<file path="src/rtl/reg_bank_s8_seq_pkg.sv">
// Shared types and constants for the RegBankS8 program sequencer.
// Latency: n/a (declarations only).
// Backpressure: n/a.
package reg_bank_s8_seq_pkg;

   // Width of the loop and wait down-counters.
   localparam int CNT_W = 8;

   // Sequencer opcodes, taken from ROM word bits [15:12].
   localparam logic [3:0] OP_NOP   = 4'h0;
   localparam logic [3:0] OP_ISSUE = 4'h1;
   localparam logic [3:0] OP_JMP   = 4'h2;
   localparam logic [3:0] OP_WAIT  = 4'h3;
   localparam logic [3:0] OP_LDC   = 4'h4;
   localparam logic [3:0] OP_DJNZ  = 4'h5;
   localparam logic [3:0] OP_HALT  = 4'h6;

   typedef enum logic [2:0] {
      ST_IDLE  = 3'd0,
      ST_FETCH = 3'd1,
      ST_EXEC  = 3'd2,
      ST_WAIT  = 3'd3,
      ST_HALT  = 3'd4,
      ST_ERROR = 3'd5
   } seq_state_t;

   // States in which a program is actively running.
   function automatic logic is_busy_state(input seq_state_t s);
      return (s inside {ST_FETCH, ST_EXEC, ST_WAIT});
   endfunction

endpackage

</file>
<file path="src/rtl/reg_bank_s8_seq_counter.sv">
// seq_counter: loadable 8-bit down-counter with zero flag; saturates at 0.
// Latency: load/decrement visible one cycle after the request.
// Backpressure: none; load has priority over decrement.
//   clock, reset : clock and async active-low reset (clears count)
//   load,load_val: synchronous load of a new count
//   dec          : decrement by one unless already zero
//   cnt, zero    : registered count and its zero flag
module reg_bank_s8_seq_counter
   import reg_bank_s8_seq_pkg::*;
(
   input  logic             clock,
   input  logic             reset,
   input  logic             load,
   input  logic [CNT_W-1:0] load_val,
   input  logic             dec,
   output logic [CNT_W-1:0] cnt,
   output logic             zero
);

   logic [CNT_W-1:0] cnt_q, cnt_d;

   always_comb begin
      cnt_d = cnt_q;
      if (load) begin
         cnt_d = load_val;
      end else if (dec && (cnt_q != '0)) begin
         cnt_d = cnt_q - CNT_W'(1);
      end
   end

   always_ff @(posedge clock or negedge reset) begin
      if (!reset) begin
         cnt_q <= '0;
      end else begin
         cnt_q <= cnt_d;
      end
   end

   assign cnt  = cnt_q;
   assign zero = (cnt_q == '0);

endmodule

</file>
<file path="src/rtl/reg_bank_s8_seq.sv">
// Program sequencer feeding RegBankS8: fetches ROM words, runs flow control, forwards ISSUE payloads.
// Latency: 2 cycles per word (FETCH+EXEC), WAIT n adds n; inst_en pulses the cycle after EXEC.
// Backpressure: none; stop aborts to IDLE next cycle (wins over start), start ignored while busy.
//   clock, reset    : clock, async active-low reset
//   start, stop     : run from address 0 / abort to IDLE
//   rom_addr,rom_data: synchronous ROM port (data one cycle after address)
//   inst, inst_en   : registered instruction and one-cycle valid pulse
//   busy,halted,error: status; halted/error are sticky until restart
module reg_bank_s8_seq
   import reg_bank_s8_seq_pkg::*;
#(
   parameter int ADDR_WIDTH = 8,
   parameter int INST_WIDTH = 12
) (
   input  logic                  clock,
   input  logic                  reset,
   input  logic                  start,
   input  logic                  stop,
   output logic [ADDR_WIDTH-1:0] rom_addr,
   input  logic [15:0]           rom_data,
   output logic [INST_WIDTH-1:0] inst,
   output logic                  inst_en,
   output logic                  busy,
   output logic                  halted,
   output logic                  error
);

   seq_state_t            state_q, state_d;
   logic [ADDR_WIDTH-1:0] pc_q, pc_d;
   logic [INST_WIDTH-1:0] inst_q, inst_d;
   logic                  inst_en_q, inst_en_d;
   logic                  busy_q, busy_d;
   logic                  halted_q, halted_d;
   logic                  error_q, error_d;

   logic                  wait_load, wait_dec, wait_zero;
   logic                  loop_load, loop_dec, loop_zero;
   logic [CNT_W-1:0]      wait_cnt, loop_cnt;

   logic [3:0]            opcode;
   logic [11:0]           payload;
   logic [ADDR_WIDTH-1:0] pc_inc;

   assign opcode  = rom_data[15:12];
   assign payload = rom_data[11:0];
   assign pc_inc  = pc_q + ADDR_WIDTH'(1);

   always_comb begin
      state_d   = state_q;
      pc_d      = pc_q;
      inst_d    = inst_q;
      inst_en_d = 1'b0;
      halted_d  = halted_q;
      error_d   = error_q;
      wait_load = 1'b0;
      wait_dec  = 1'b0;
      loop_load = 1'b0;
      loop_dec  = 1'b0;

      if (stop) begin
         state_d = ST_IDLE;
      end else begin
         case (state_q)
            ST_IDLE: begin
               if (start) begin
                  state_d = ST_FETCH;
                  pc_d    = '0;
               end
            end
            // pc drives rom_addr during FETCH; the word arrives in EXEC.
            ST_FETCH: state_d = ST_EXEC;
            ST_EXEC: begin
               state_d = ST_FETCH;
               pc_d    = pc_inc;
               case (opcode)
                  OP_NOP: ;
                  OP_ISSUE: begin
                     inst_d    = payload[INST_WIDTH-1:0];
                     inst_en_d = 1'b1;
                  end
                  OP_JMP: pc_d = payload[ADDR_WIDTH-1:0];
                  OP_WAIT: begin
                     // WAIT 0 behaves as NOP; otherwise hold pc until the stall ends.
                     if (payload[7:0] != 8'd0) begin
                        wait_load = 1'b1;
                        state_d   = ST_WAIT;
                        pc_d      = pc_q;
                     end
                  end
                  OP_LDC: loop_load = 1'b1;
                  OP_DJNZ: begin
                     // Branch only when the count after decrementing is still nonzero.
                     loop_dec = 1'b1;
                     if (!loop_zero && (loop_cnt != CNT_W'(1))) begin
                        pc_d = payload[ADDR_WIDTH-1:0];
                     end
                  end
                  OP_HALT: begin
                     halted_d = 1'b1;
                     state_d  = ST_HALT;
                     pc_d     = pc_q;
                  end
                  default: begin
                     error_d = 1'b1;
                     state_d = ST_ERROR;
                     pc_d    = pc_q;
                  end
               endcase
            end
            ST_WAIT: begin
               if (wait_zero || (wait_cnt == CNT_W'(1))) begin
                  state_d = ST_FETCH;
                  pc_d    = pc_inc;
               end else begin
                  wait_dec = 1'b1;
               end
            end
            ST_HALT, ST_ERROR: begin
               if (start) begin
                  state_d  = ST_FETCH;
                  pc_d     = '0;
                  halted_d = 1'b0;
                  error_d  = 1'b0;
               end
            end
            default: state_d = ST_IDLE;
         endcase
      end

      busy_d = is_busy_state(state_d);
   end

   always_ff @(posedge clock or negedge reset) begin
      if (!reset) begin
         state_q   <= ST_IDLE;
         pc_q      <= '0;
         inst_q    <= '0;
         inst_en_q <= 1'b0;
         busy_q    <= 1'b0;
         halted_q  <= 1'b0;
         error_q   <= 1'b0;
      end else begin
         state_q   <= state_d;
         pc_q      <= pc_d;
         inst_q    <= inst_d;
         inst_en_q <= inst_en_d;
         busy_q    <= busy_d;
         halted_q  <= halted_d;
         error_q   <= error_d;
      end
   end

   reg_bank_s8_seq_counter u_wait_cnt (
      .clock    (clock),
      .reset    (reset),
      .load     (wait_load),
      .load_val (payload[7:0]),
      .dec      (wait_dec),
      .cnt      (wait_cnt),
      .zero     (wait_zero)
   );

   reg_bank_s8_seq_counter u_loop_cnt (
      .clock    (clock),
      .reset    (reset),
      .load     (loop_load),
      .load_val (payload[7:0]),
      .dec      (loop_dec),
      .cnt      (loop_cnt),
      .zero     (loop_zero)
   );

   assign rom_addr = pc_q;
   assign inst     = inst_q;
   assign inst_en  = inst_en_q;
   assign busy     = busy_q;
   assign halted   = halted_q;
   assign error    = error_q;

endmodule
</file>
<file path="config.mk">
export PLATFORM = ihp-sg13g2
export DESIGN_NAME = reg_bank_s8_seq
export DESIGN_NICKNAME = d
export VERILOG_FILES = /design/src/rtl/reg_bank_s8_seq_pkg.sv /design/src/rtl/reg_bank_s8_seq_counter.sv /design/src/rtl/reg_bank_s8_seq.sv
export SDC_FILE = /design/constraint.sdc
export NUM_CORES = 1
export LEC_CHECK = 0
export BUFFER_PORTS_ARGS = -buffer_cell sg13g2_buf_1
export CORE_MARGIN = 20
export CORE_UTILIZATION = 45
export CTS_CLUSTER_SIZE = 5
export DETAILED_ROUTE_END_ITERATION = 8
export MAX_ROUTING_LAYER = Metal4
export PLACE_DENSITY = 0.67
export SETUP_SLACK_MARGIN = 0.15
export SKIP_CTS_REPAIR_TIMING = 1
export SLEW_MARGIN = 10
export SYNTH_ARGS = -nofsm -noshare
export SYNTH_HDL_FRONTEND = slang
export SYNTH_HIERARCHICAL = 1
export SYNTH_SLANG_ARGS = --single-unit
</file>
<file path="constraint.sdc">
create_clock -name clock -period 1.9 [get_ports clock]
set_input_delay 0.19 -clock clock [delete_from_list [all_inputs] [get_ports clock]]
set_output_delay 0.19 -clock clock [all_outputs]
set_load 0.005 [all_outputs]
</file>
==> flow_summary.yaml, run 1 <==
sta:
  slew_viol_final: 0
  rsz0062_at_grt: "false"
  hold_ws_ps: 147
  setup_viol: 0
  worst_pin_slew_ps: 405
  hold_viol: 0
  max_slew_margin_pct: 83.9
  fin_worst_skew_ps: 7.73
  timing.fmax_mhz: 629
  fin_crit_sh_pct: 83.7
  fin_tns_setup_ps: 0
  min_period_ps: 1590
  drv_fanout: 0
min_path:
  hold_path_class: "primary input to flop"
logic_synthesis:
  yosysSeqAreaShare_pct: 46.4
  synthesis.area_mm2: 0.00454
  yosys.area_share.simple_pct: 26.3
  synth_compound_area_share_pct: 14.7
  synth_fp_nets: 297
  syn_inst: 277
  synth_xor_area_share_pct: 0
  synth_comb_area_leader: "simple AND/OR/NAND/NOR gates"
  yosysUniqueCellTypes: 31
  syn_avg_cell_area_um2: 16.4
  synth_seq_cells: 43
  synthMuxAreaShare_pct: 8.40
  yosys_warnings: 5
placement:
  port_buffers: 43
  dp_hpwl_mm: 6.76
  placed_cells: 328
  gp_congestion: 0.634
setup_path:
  end_kind: "flop"
  endpoint: "u_loop_cnt/cnt[4]"
  cp.arrival_ps: 1710
  required_ps: 2020
  cp-start-kind: "flop"
  reg2reg_from: "state_q[1]"
  crit_start: "state_q[1]"
  critPathKind: "flop to flop"
  rr_endpoint: "u_loop_cnt/cnt[4]"
  r2r_slack_ps: 310
  ff2ff_path_depth: 8
  cp_max_fo: 6
clock_network:
  path_clk_slew_ps: 50
  clk_latency_ps: 230
  cts-buffers-inserted: 9
  cts_num_sinks: 43
  h-tree-depth: 3
  cts_root_buffer: "buf_4"
  clockBufferDepth: 2
  cts_tree: "done"
floorplanning:
  die_h_um: 140
  io_pins: 44
  rows: 25
  core_mm2: 0.00943
  nWellTaps: 0
  start_util_pct: 48.1
  chipWidth_um: 140
  die_area_mm2: 0.0197
final_layout:
  syn_to_final_growth_pct: 10.9
  nets: 359
  drive_gt1_share_pct: 6.43
  fin_util_pct: 53.3
  instances_no_fill: 342
  diodes: 0
  fillers: 541
drt:
  wl_per_cell_um: 26.1
  antenna_left: 0
  drcViolationCount: 0
  viasPerCell: 6.52
  wl_mm: 8.94
  num_vias: 2231
  firstDrtPassIters: 4
  dr.first_iter.drc_count: 141
grt:
  grt_usage_pct: 8.96
  grt_pass1_wl_mm: 14.3
  antenna_found_initial: 0
  grt.overflow.total: 0
  grt_start_max_net_pins: 9
  grt_pass1_vias: 2244
pwr:
  powerDensity_mw_per_mm2: 458
  ir_drop_mv: 4.02
  p_leak_uw: 0.296
status:
  status: "completed"
job:
  cap_viol_max_count: 0
[state kept, by name, indices dropped and copies added, names as in the netlist, 3 cells and up]
register        cells
u_wait_cnt/cnt      8
rom_addr            8
inst               12
u_loop_cnt/cnt      8
state_q             3
[stage by stage]
step	power, uW	instance area, um^2	worst slack [ps]
after global routing	2410	5030	188
after detailed placement	1920	4870	371
final	2300	5030	310
after CTS	2320	5030	346
after floorplan	1790	4540	491
after global placement	1910	4870	366
[cell type report]
| class | count | area [um^2] | share of cell area (%) |
|---|---|---|---|
| Clock buffer | 9 | 131 | 2.60 |
| Clock inverter | 5 | 27.2 | 0.541 |
| Inverter | 16 | 90.7 | 1.80 |
| Multi-Input combinational cell | 210 | 2240 | 44.5 |
| Sequential cell | 43 | 2110 | 41.9 |
| Timing Repair Buffer | 59 | 435 | 8.65 |
[logic make-up (layout without fill, tap and decap cells)]
logic type	after synthesis	in the layout
flops	43	43
buf+inv	24	89
simple gates	125	125
mux	21	21
compound gates	64	64
[synth_stat cells]
| cell type | count | area share [%] |
|---|---|---|
| dfrbpq_1 | 43 | 46 |
| nand2b_1 | 13 | 2.6 |
| nor2b_2 | 1 | 0.28 |
| buf_2 | 1 | 0.20 |
| inv_2 | 2 | 0.32 |
| nor2_1 | 21 | 3.4 |
| buf_1 | 3 | 0.48 |
| nand3_1 | 3 | 0.60 |
| nor4_1 | 6 | 1.4 |
| a21oi_1 | 19 | 3.8 |
| nand3b_1 | 3 | 0.84 |
| nand4_1 | 4 | 0.96 |
| or4_1 | 2 | 0.64 |
| a22oi_1 | 18 | 4.3 |
| buf_8 | 1 | 0.52 |
| a221oi_1 | 4 | 1.3 |
| nand2_2 | 1 | 0.24 |
| a21o_1 | 7 | 2.0 |
| nand2_1 | 16 | 2.6 |
| and3_1 | 4 | 1.1 |
| inv_1 | 14 | 1.7 |
| nor2b_1 | 12 | 2.4 |
| or2_2 | 2 | 0.48 |
| mux2_1 | 21 | 8.4 |
| buf_4 | 3 | 0.96 |
| o21ai_1 | 15 | 3.0 |
| nor4_2 | 5 | 2.4 |
| nor3_1 | 14 | 2.8 |
| a21oi_2 | 1 | 0.32 |
| or2_1 | 6 | 1.2 |
| and2_1 | 12 | 2.4 |
[layout by cell type, fill, tap and decap left out, types with 4 or more instances in the layout]
cell type,instances
a21oi_1,19
dfrbpq_1,43
a22oi_1,18
and2_1,12
nand2b_1,13
nor2b_1,12
nand2_1,16
inv_1,19
and3_1,4
buf_1,58
nor4_1,6
nor3_1,14
nor2_1,21
a21o_1,7
nand4_1,4
a221oi_1,4
o21ai_1,15
buf_4,10
mux2_1,21
or2_1,6
nor4_2,5
[how the worst min path moves through the flow]
| stage | startpoint | cells past startpoint | slack (ps) | endpoint |
|---|---|---|---|---|
| 2_1_floorplan | stop | 1 | 250 | state_q[2] |
| 3_3_place_gp | halted | 2 | 280 | halted |
| 3_5_place_dp | halted | 2 | 280 | halted |
| 4_1_cts | rom_data[8] | 2 | 140 | inst[8] |
| 5_1_grt | rom_data[9] | 2 | 130 | inst[9] |
| 6_report | rom_data[8] | 2 | 150 | inst[8] |
[report_power, final]
group | switching, uW | internal (uW) | total (uW)
combinational | 182 | 189 | 371
clock | 220 | 182 | 403
sequential | 102 | 1430 | 1530
[worst max-delay path, stage by stage (launching register included)]
cell	delay [ps]
dfrbpq_1	250
nand2b_1	120
nor3_1	200
and2_1	170
and2_1	140
nand2b_1	150
nor3_1	160
mux2_1	190
mux2_1	110
[routing by layer]
layer   global-route usage (%)  wire length (um)  vias to the layer above
Metal5                       -                 0                        -
Metal1                       -                 -                     1154
Metal2                    16.2              4660                     1040
Metal3                    10.2              4140                       37
Metal4                       0               138                        0
No activity file was read; power rests on OpenSTA's default activity.
==> inputs of run 2 (changes only) <==
==> constraint.sdc (replaced) <==
create_clock -name clock -period 1.5 [get_ports clock]
set_input_delay 0.15 -clock clock [delete_from_list [all_inputs] [get_ports clock]]
set_output_delay 0.15 -clock clock [all_outputs]
set_load 0.005 [all_outputs]
==> flow_summary.yaml, run 2 (synthesis gave the netlist of run 1 again) <==
drt:
  wl_mm: 10.2
  wl_per_cell_um: 26.8
  dr.first_iter.drc_count: 132
  num_vias: 2419
  firstDrtPassIters: 4
  viasPerCell: 6.35
  drcViolationCount: 0
  antenna_left: 0
grt:
  grt.overflow.total: 0
  grt_pass1_wl_mm: 15.0
  grt_start_max_net_pins: 9
  antenna_found_initial: 0
  grt_usage_pct: 9.42
  grt_pass1_vias: 2374
min_path:
  hold_path_class: "primary input to flop"
  holdCritStartpoint: "rom_data[10]"
  hold_end: "inst[10]"
  hold-path-cell-count: 2
setup_path:
  critPathKind: "flop to flop"
  slowest_delay_ps: 200
  r2r_slack_ps: 120
  ff2ff_path_depth: 8
  cp.arrival_ps: 1490
  required_ps: 1610
  rr_endpoint: "u_wait_cnt/cnt[6]"
  crit_chain: "buf_1 > inv_1 > nor3_2 > and3_1 > nor2b_2 > nand3b_1 > mux2_1 > mux2_1"
  cp_max_fo: 5
  reg2reg_from: "state_q[1]"
  end_kind: "flop"
  cp_common_cell: "mux2_1"
  cpMaxStageDelayCell: "dfrbpq_2"
  cp-start-kind: "flop"
sta:
  rsz0062_at_grt: "true"
  slew_viol_final: 0
  min_period_ps: 1380
  fin_worst_skew_ps: 9.02
  max_slew_margin_pct: 87.9
  drv_fanout: 0
  timing.fmax_mhz: 727
  fin_crit_sh_pct: 91.7
  fin_tns_setup_ps: 0
  worst_pin_slew_ps: 304
  hold_viol: 0
  timing.final.ws_setup_ps: 125
  setup_viol: 0
final_layout:
  fin_util_pct: 58.0
  instances_no_fill: 381
  diodes: 0
  syn_to_final_growth_pct: 20.7
  nets: 398
  mostFrequentLayoutCells: "buf_1 (92), dfrbpq_1 (29), nor2_1 (21), mux2_1 (21)"
  largest_reg_flops: 12
  drive_gt1_share_pct: 15.5
  final_common_cell: "buf_1"
floorplanning:
  start_util_pct: 48.1
  nWellTaps: 0
  rows: 25
  io_pins: 44
  die_h_um: 140
  core_mm2: 0.00943
  chipWidth_um: 140
  die_area_mm2: 0.0197
pwr:
  ir_drop_mv: 3.79
  powerDensity_mw_per_mm2: 556
  p_leak_uw: 0.275
  finalPower_uw: 3040
clock_network:
  cts_root_buffer: "buf_4"
  clockBufferDepth: 2
  path_clk_slew_ps: 50
  clk_latency_ps: 230
  cts_num_sinks: 43
  h-tree-depth: 3
  cts_tree: "done"
  cts-buffers-inserted: 9
placement:
  dp_slack_ps: 85.1
  port_buffers: 43
  gp_congestion: 0.634
  placed_cells: 346
  dp_hpwl_mm: 7.39
job:
  cap_viol_max_count: 0
status:
  status: "completed"
==> run 2: power by group <==
part,switching (uW),total [uW],internal (uW)
Combinational,285,576,292
Sequential,131,1960,1820
Clock,279,510,231
==> run 2: metal layers <==
| metal | part of all wire, % | vias up | global-route usage, % | wire [um] |
|---|---|---|---|---|
| Metal1 | - | 1236 | - | - |
| Metal2 | 52 | 1129 | 16.9 | 5350 |
| Metal3 | 44 | 54 | 10.9 | 4530 |
| Metal4 | 3.4 | 0 | 0 | 346 |
| Metal5 | 0 | - | - | 0 |
==> run 2: worst max-delay path, delay by kind of cell (launching register included) <==
family | cells | cell delay [ps]
buffers and inverters | 2 | 210
muxes | 2 | 270
DFF | 1 | 200
and+or+nand+nor | 4 | 570
==> run 2: worst max path at each step <==
| stage | cells after the start | slack [ps] | startpoint | to |
|---|---|---|---|---|
| 3_5_place_dp | 9 | 90 | u_wait_cnt/cnt[4] | u_wait_cnt/cnt[4] |
| 3_3_place_gp | 9 | 110 | u_wait_cnt/cnt[6] | u_wait_cnt/cnt[4] |
| 2_1_floorplan | 9 | 150 | state_q[1] | u_loop_cnt/cnt[4] |
| 5_1_grt | 8 | 50 | state_q[1] | u_wait_cnt/cnt[6] |
| 4_1_cts | 9 | 70 | u_wait_cnt/cnt[4] | u_wait_cnt/cnt[4] |
| 6_report | 8 | 120 | state_q[1] | u_wait_cnt/cnt[6] |
==> run 2: area by class of cell <==
type / count / area [um^2]
Fill cell: 515 / 3960
Multi-Input combinational cell: 210 / 2340
Sequential cell: 43 / 2130
Timing Repair Buffer: 98 / 758
Clock buffer: 9 / 131
Inverter: 16 / 90.7
Clock inverter: 5 / 27.2
==> run 2: metrics by stage <==
stage	hold slack, ps	cell area, um^2
after floorplan	206	4540
after global placement	284	5050
final	114	5470
after global routing	101	5470
after CTS	108	5200
after detailed placement	288	5050
==> inputs of run 3 (changes only) <==
--- a/config.mk
+++ b/config.mk
@@ -7,11 +7,10 @@
 export LEC_CHECK = 0
 export BUFFER_PORTS_ARGS = -buffer_cell sg13g2_buf_1
 export CORE_MARGIN = 20
-export CORE_UTILIZATION = 45
+export CORE_UTILIZATION = 29
 export CTS_CLUSTER_SIZE = 5
 export DETAILED_ROUTE_END_ITERATION = 8
 export MAX_ROUTING_LAYER = Metal4
-export PLACE_DENSITY = 0.67
 export SETUP_SLACK_MARGIN = 0.15
 export SKIP_CTS_REPAIR_TIMING = 1
 export SLEW_MARGIN = 10
==> flow_summary.yaml, run 3 (synthesis gave the netlist of run 1 again) <==
status:
  status: "completed"
grt:
  antenna_found_initial: 0
  grt_pass1_wl_mm: 15.0
  grt_usage_pct: 6.92
  grt_start_max_net_pins: 9
  grt.overflow.total: 0
  grt_pass1_vias: 2342
final_layout:
  instances_no_fill: 382
  diodes: 0
  largest_reg_flops: 12
  mostFrequentLayoutCells: "buf_1 (86), dfrbpq_1 (29), nor2_1 (21), mux2_1 (21)"
  fillers: 1002
  final_common_cell: "buf_1"
  drive_gt1_share_pct: 16.8
  syn_to_final_growth_pct: 20.8
  nets: 399
  final_cell_area_mm2: 0.00548
sta:
  slew_viol_final: 0
  hold_viol: 0
  timing.final.ws_setup_ps: 149
  timing.fmax_mhz: 740
  drv_fanout: 0
  setup_viol: 0
  min_period_ps: 1350
  fin_worst_skew_ps: 6.99
  fin_crit_sh_pct: 90.0
  rsz0062_at_grt: "true"
  worst_pin_slew_ps: 223
  max_slew_margin_pct: 91.1
  fin_tns_setup_ps: 0
drt:
  antenna_left: 0
  firstDrtPassIters: 4
  wl_mm: 10.3
  num_vias: 2433
  drcViolationCount: 0
  wl_per_cell_um: 27.0
  dr.first_iter.drc_count: 189
  viasPerCell: 6.37
job:
  cap_viol_max_count: 0
pwr:
  switchingPower_uw: 681
  switching_share_pct: 22.4
  p_seq_share_pct: 64.5
  cellInternalPower_uw: 2360
  finalPower_uw: 3040
  p_leak_uw: 0.618
  combPwrFrac_pct: 18.9
  clkPwrFrac_pct: 16.6
  ir_drop_mv: 10.2
  powerDensity_mw_per_mm2: 555
clock_network:
  cts_root_buffer: "buf_4"
  h-tree-depth: 3
  path_clk_slew_ps: 50
  cts_num_sinks: 43
  clockBufferDepth: 2
  clk_latency_ps: 240
  cts-buffers-inserted: 9
  cts_tree: "done"
placement:
  placed_cells: 352
  dp_hpwl_mm: 7.72
  placed_area_mm2: 0.00506
  dp_slack_ps: 72.9
  gp_congestion: 0.624
  port_buffers: 43
floorplanning:
  nWellTaps: 0
  chipWidth_um: 165
  rows: 32
  start_util_pct: 30.0
  die_h_um: 165
  io_pins: 44
  core_mm2: 0.0151
  die_area_mm2: 0.0272
min_path:
  hold_path_class: "primary input to flop"
setup_path:
  critPathKind: "flop to flop"
  end_kind: "flop"
  cp.arrival_ps: 1480
  crit_chain: "nor4_2 > nand2_2 > inv_2 > nor3_2 > a22oi_1 > nand2_2 > buf_2 > a21o_1 > a21o_1"
  critPathTopFamily: "simple AND/OR/NAND/NOR gates"
  slowest_delay_ps: 200
  required_ps: 1630
  cp_num_buf_inv: 2
  cp-start-kind: "flop"
  cpMaxStageDelayCell: "dfrbpq_2"
  cp_max_fo: 5
[run 3: final timing paths]
kind	endpoint	start	cells past startpoint	slack [ps]
hold reg to reg	halted	halted	2	290
setup / recovery	rom_addr[1]	u_wait_cnt/cnt[5]	9	150
min in group asynchronous	state_q[2]	reset	1	230
hold / removal	inst[8]	rom_data[8]	2	100
setup reg to reg	rom_addr[1]	u_wait_cnt/cnt[5]	9	150
max in group asynchronous	u_loop_cnt/cnt[6]	reset	3	860
[run 3: metrics by stage]
step,util (%),hold WS (ps)
after floorplan,-,206
after global placement,33.5,279
after detailed placement,33.5,292
after CTS,34.6,88.8
after global routing,36.3,78.5
final,36.3,104
[run 3: power by group through the flow]
stage	logic (uW)	clock network, uW	registers, uW
2_1_floorplan	332	0	1930
3_3_place_gp	502	0	1950
6_report	575	505	1960
5_1_grt	633	575	1980
3_5_place_dp	508	0	1950
4_1_cts	512	527	1930
[run 3: worst reg2reg max path, delay by kind of cell, from the launching register on]
kind / cells / stage delay, ps
compound gates: 3 / 370
buf+inv: 2 / 170
flops: 1 / 200
simple gates: 4 / 500
[run 3: metal layers]
layer | track usage [%] | wire, um
Metal5 | - | 0
Metal4 | 0 | 493
Metal3 | 7.88 | 4430
Metal2 | 12.6 | 5390
[run 3: final cells by class]
type	count	area (um^2)	area share [%]
sequential	43	2130	38.9
inverter	16	90.7	1.66
multi-input combinational	210	2320	42.4
timing repair buffer	99	777	14.2
clock buffer	9	131	2.38
clock inverter	5	27.2	0.497
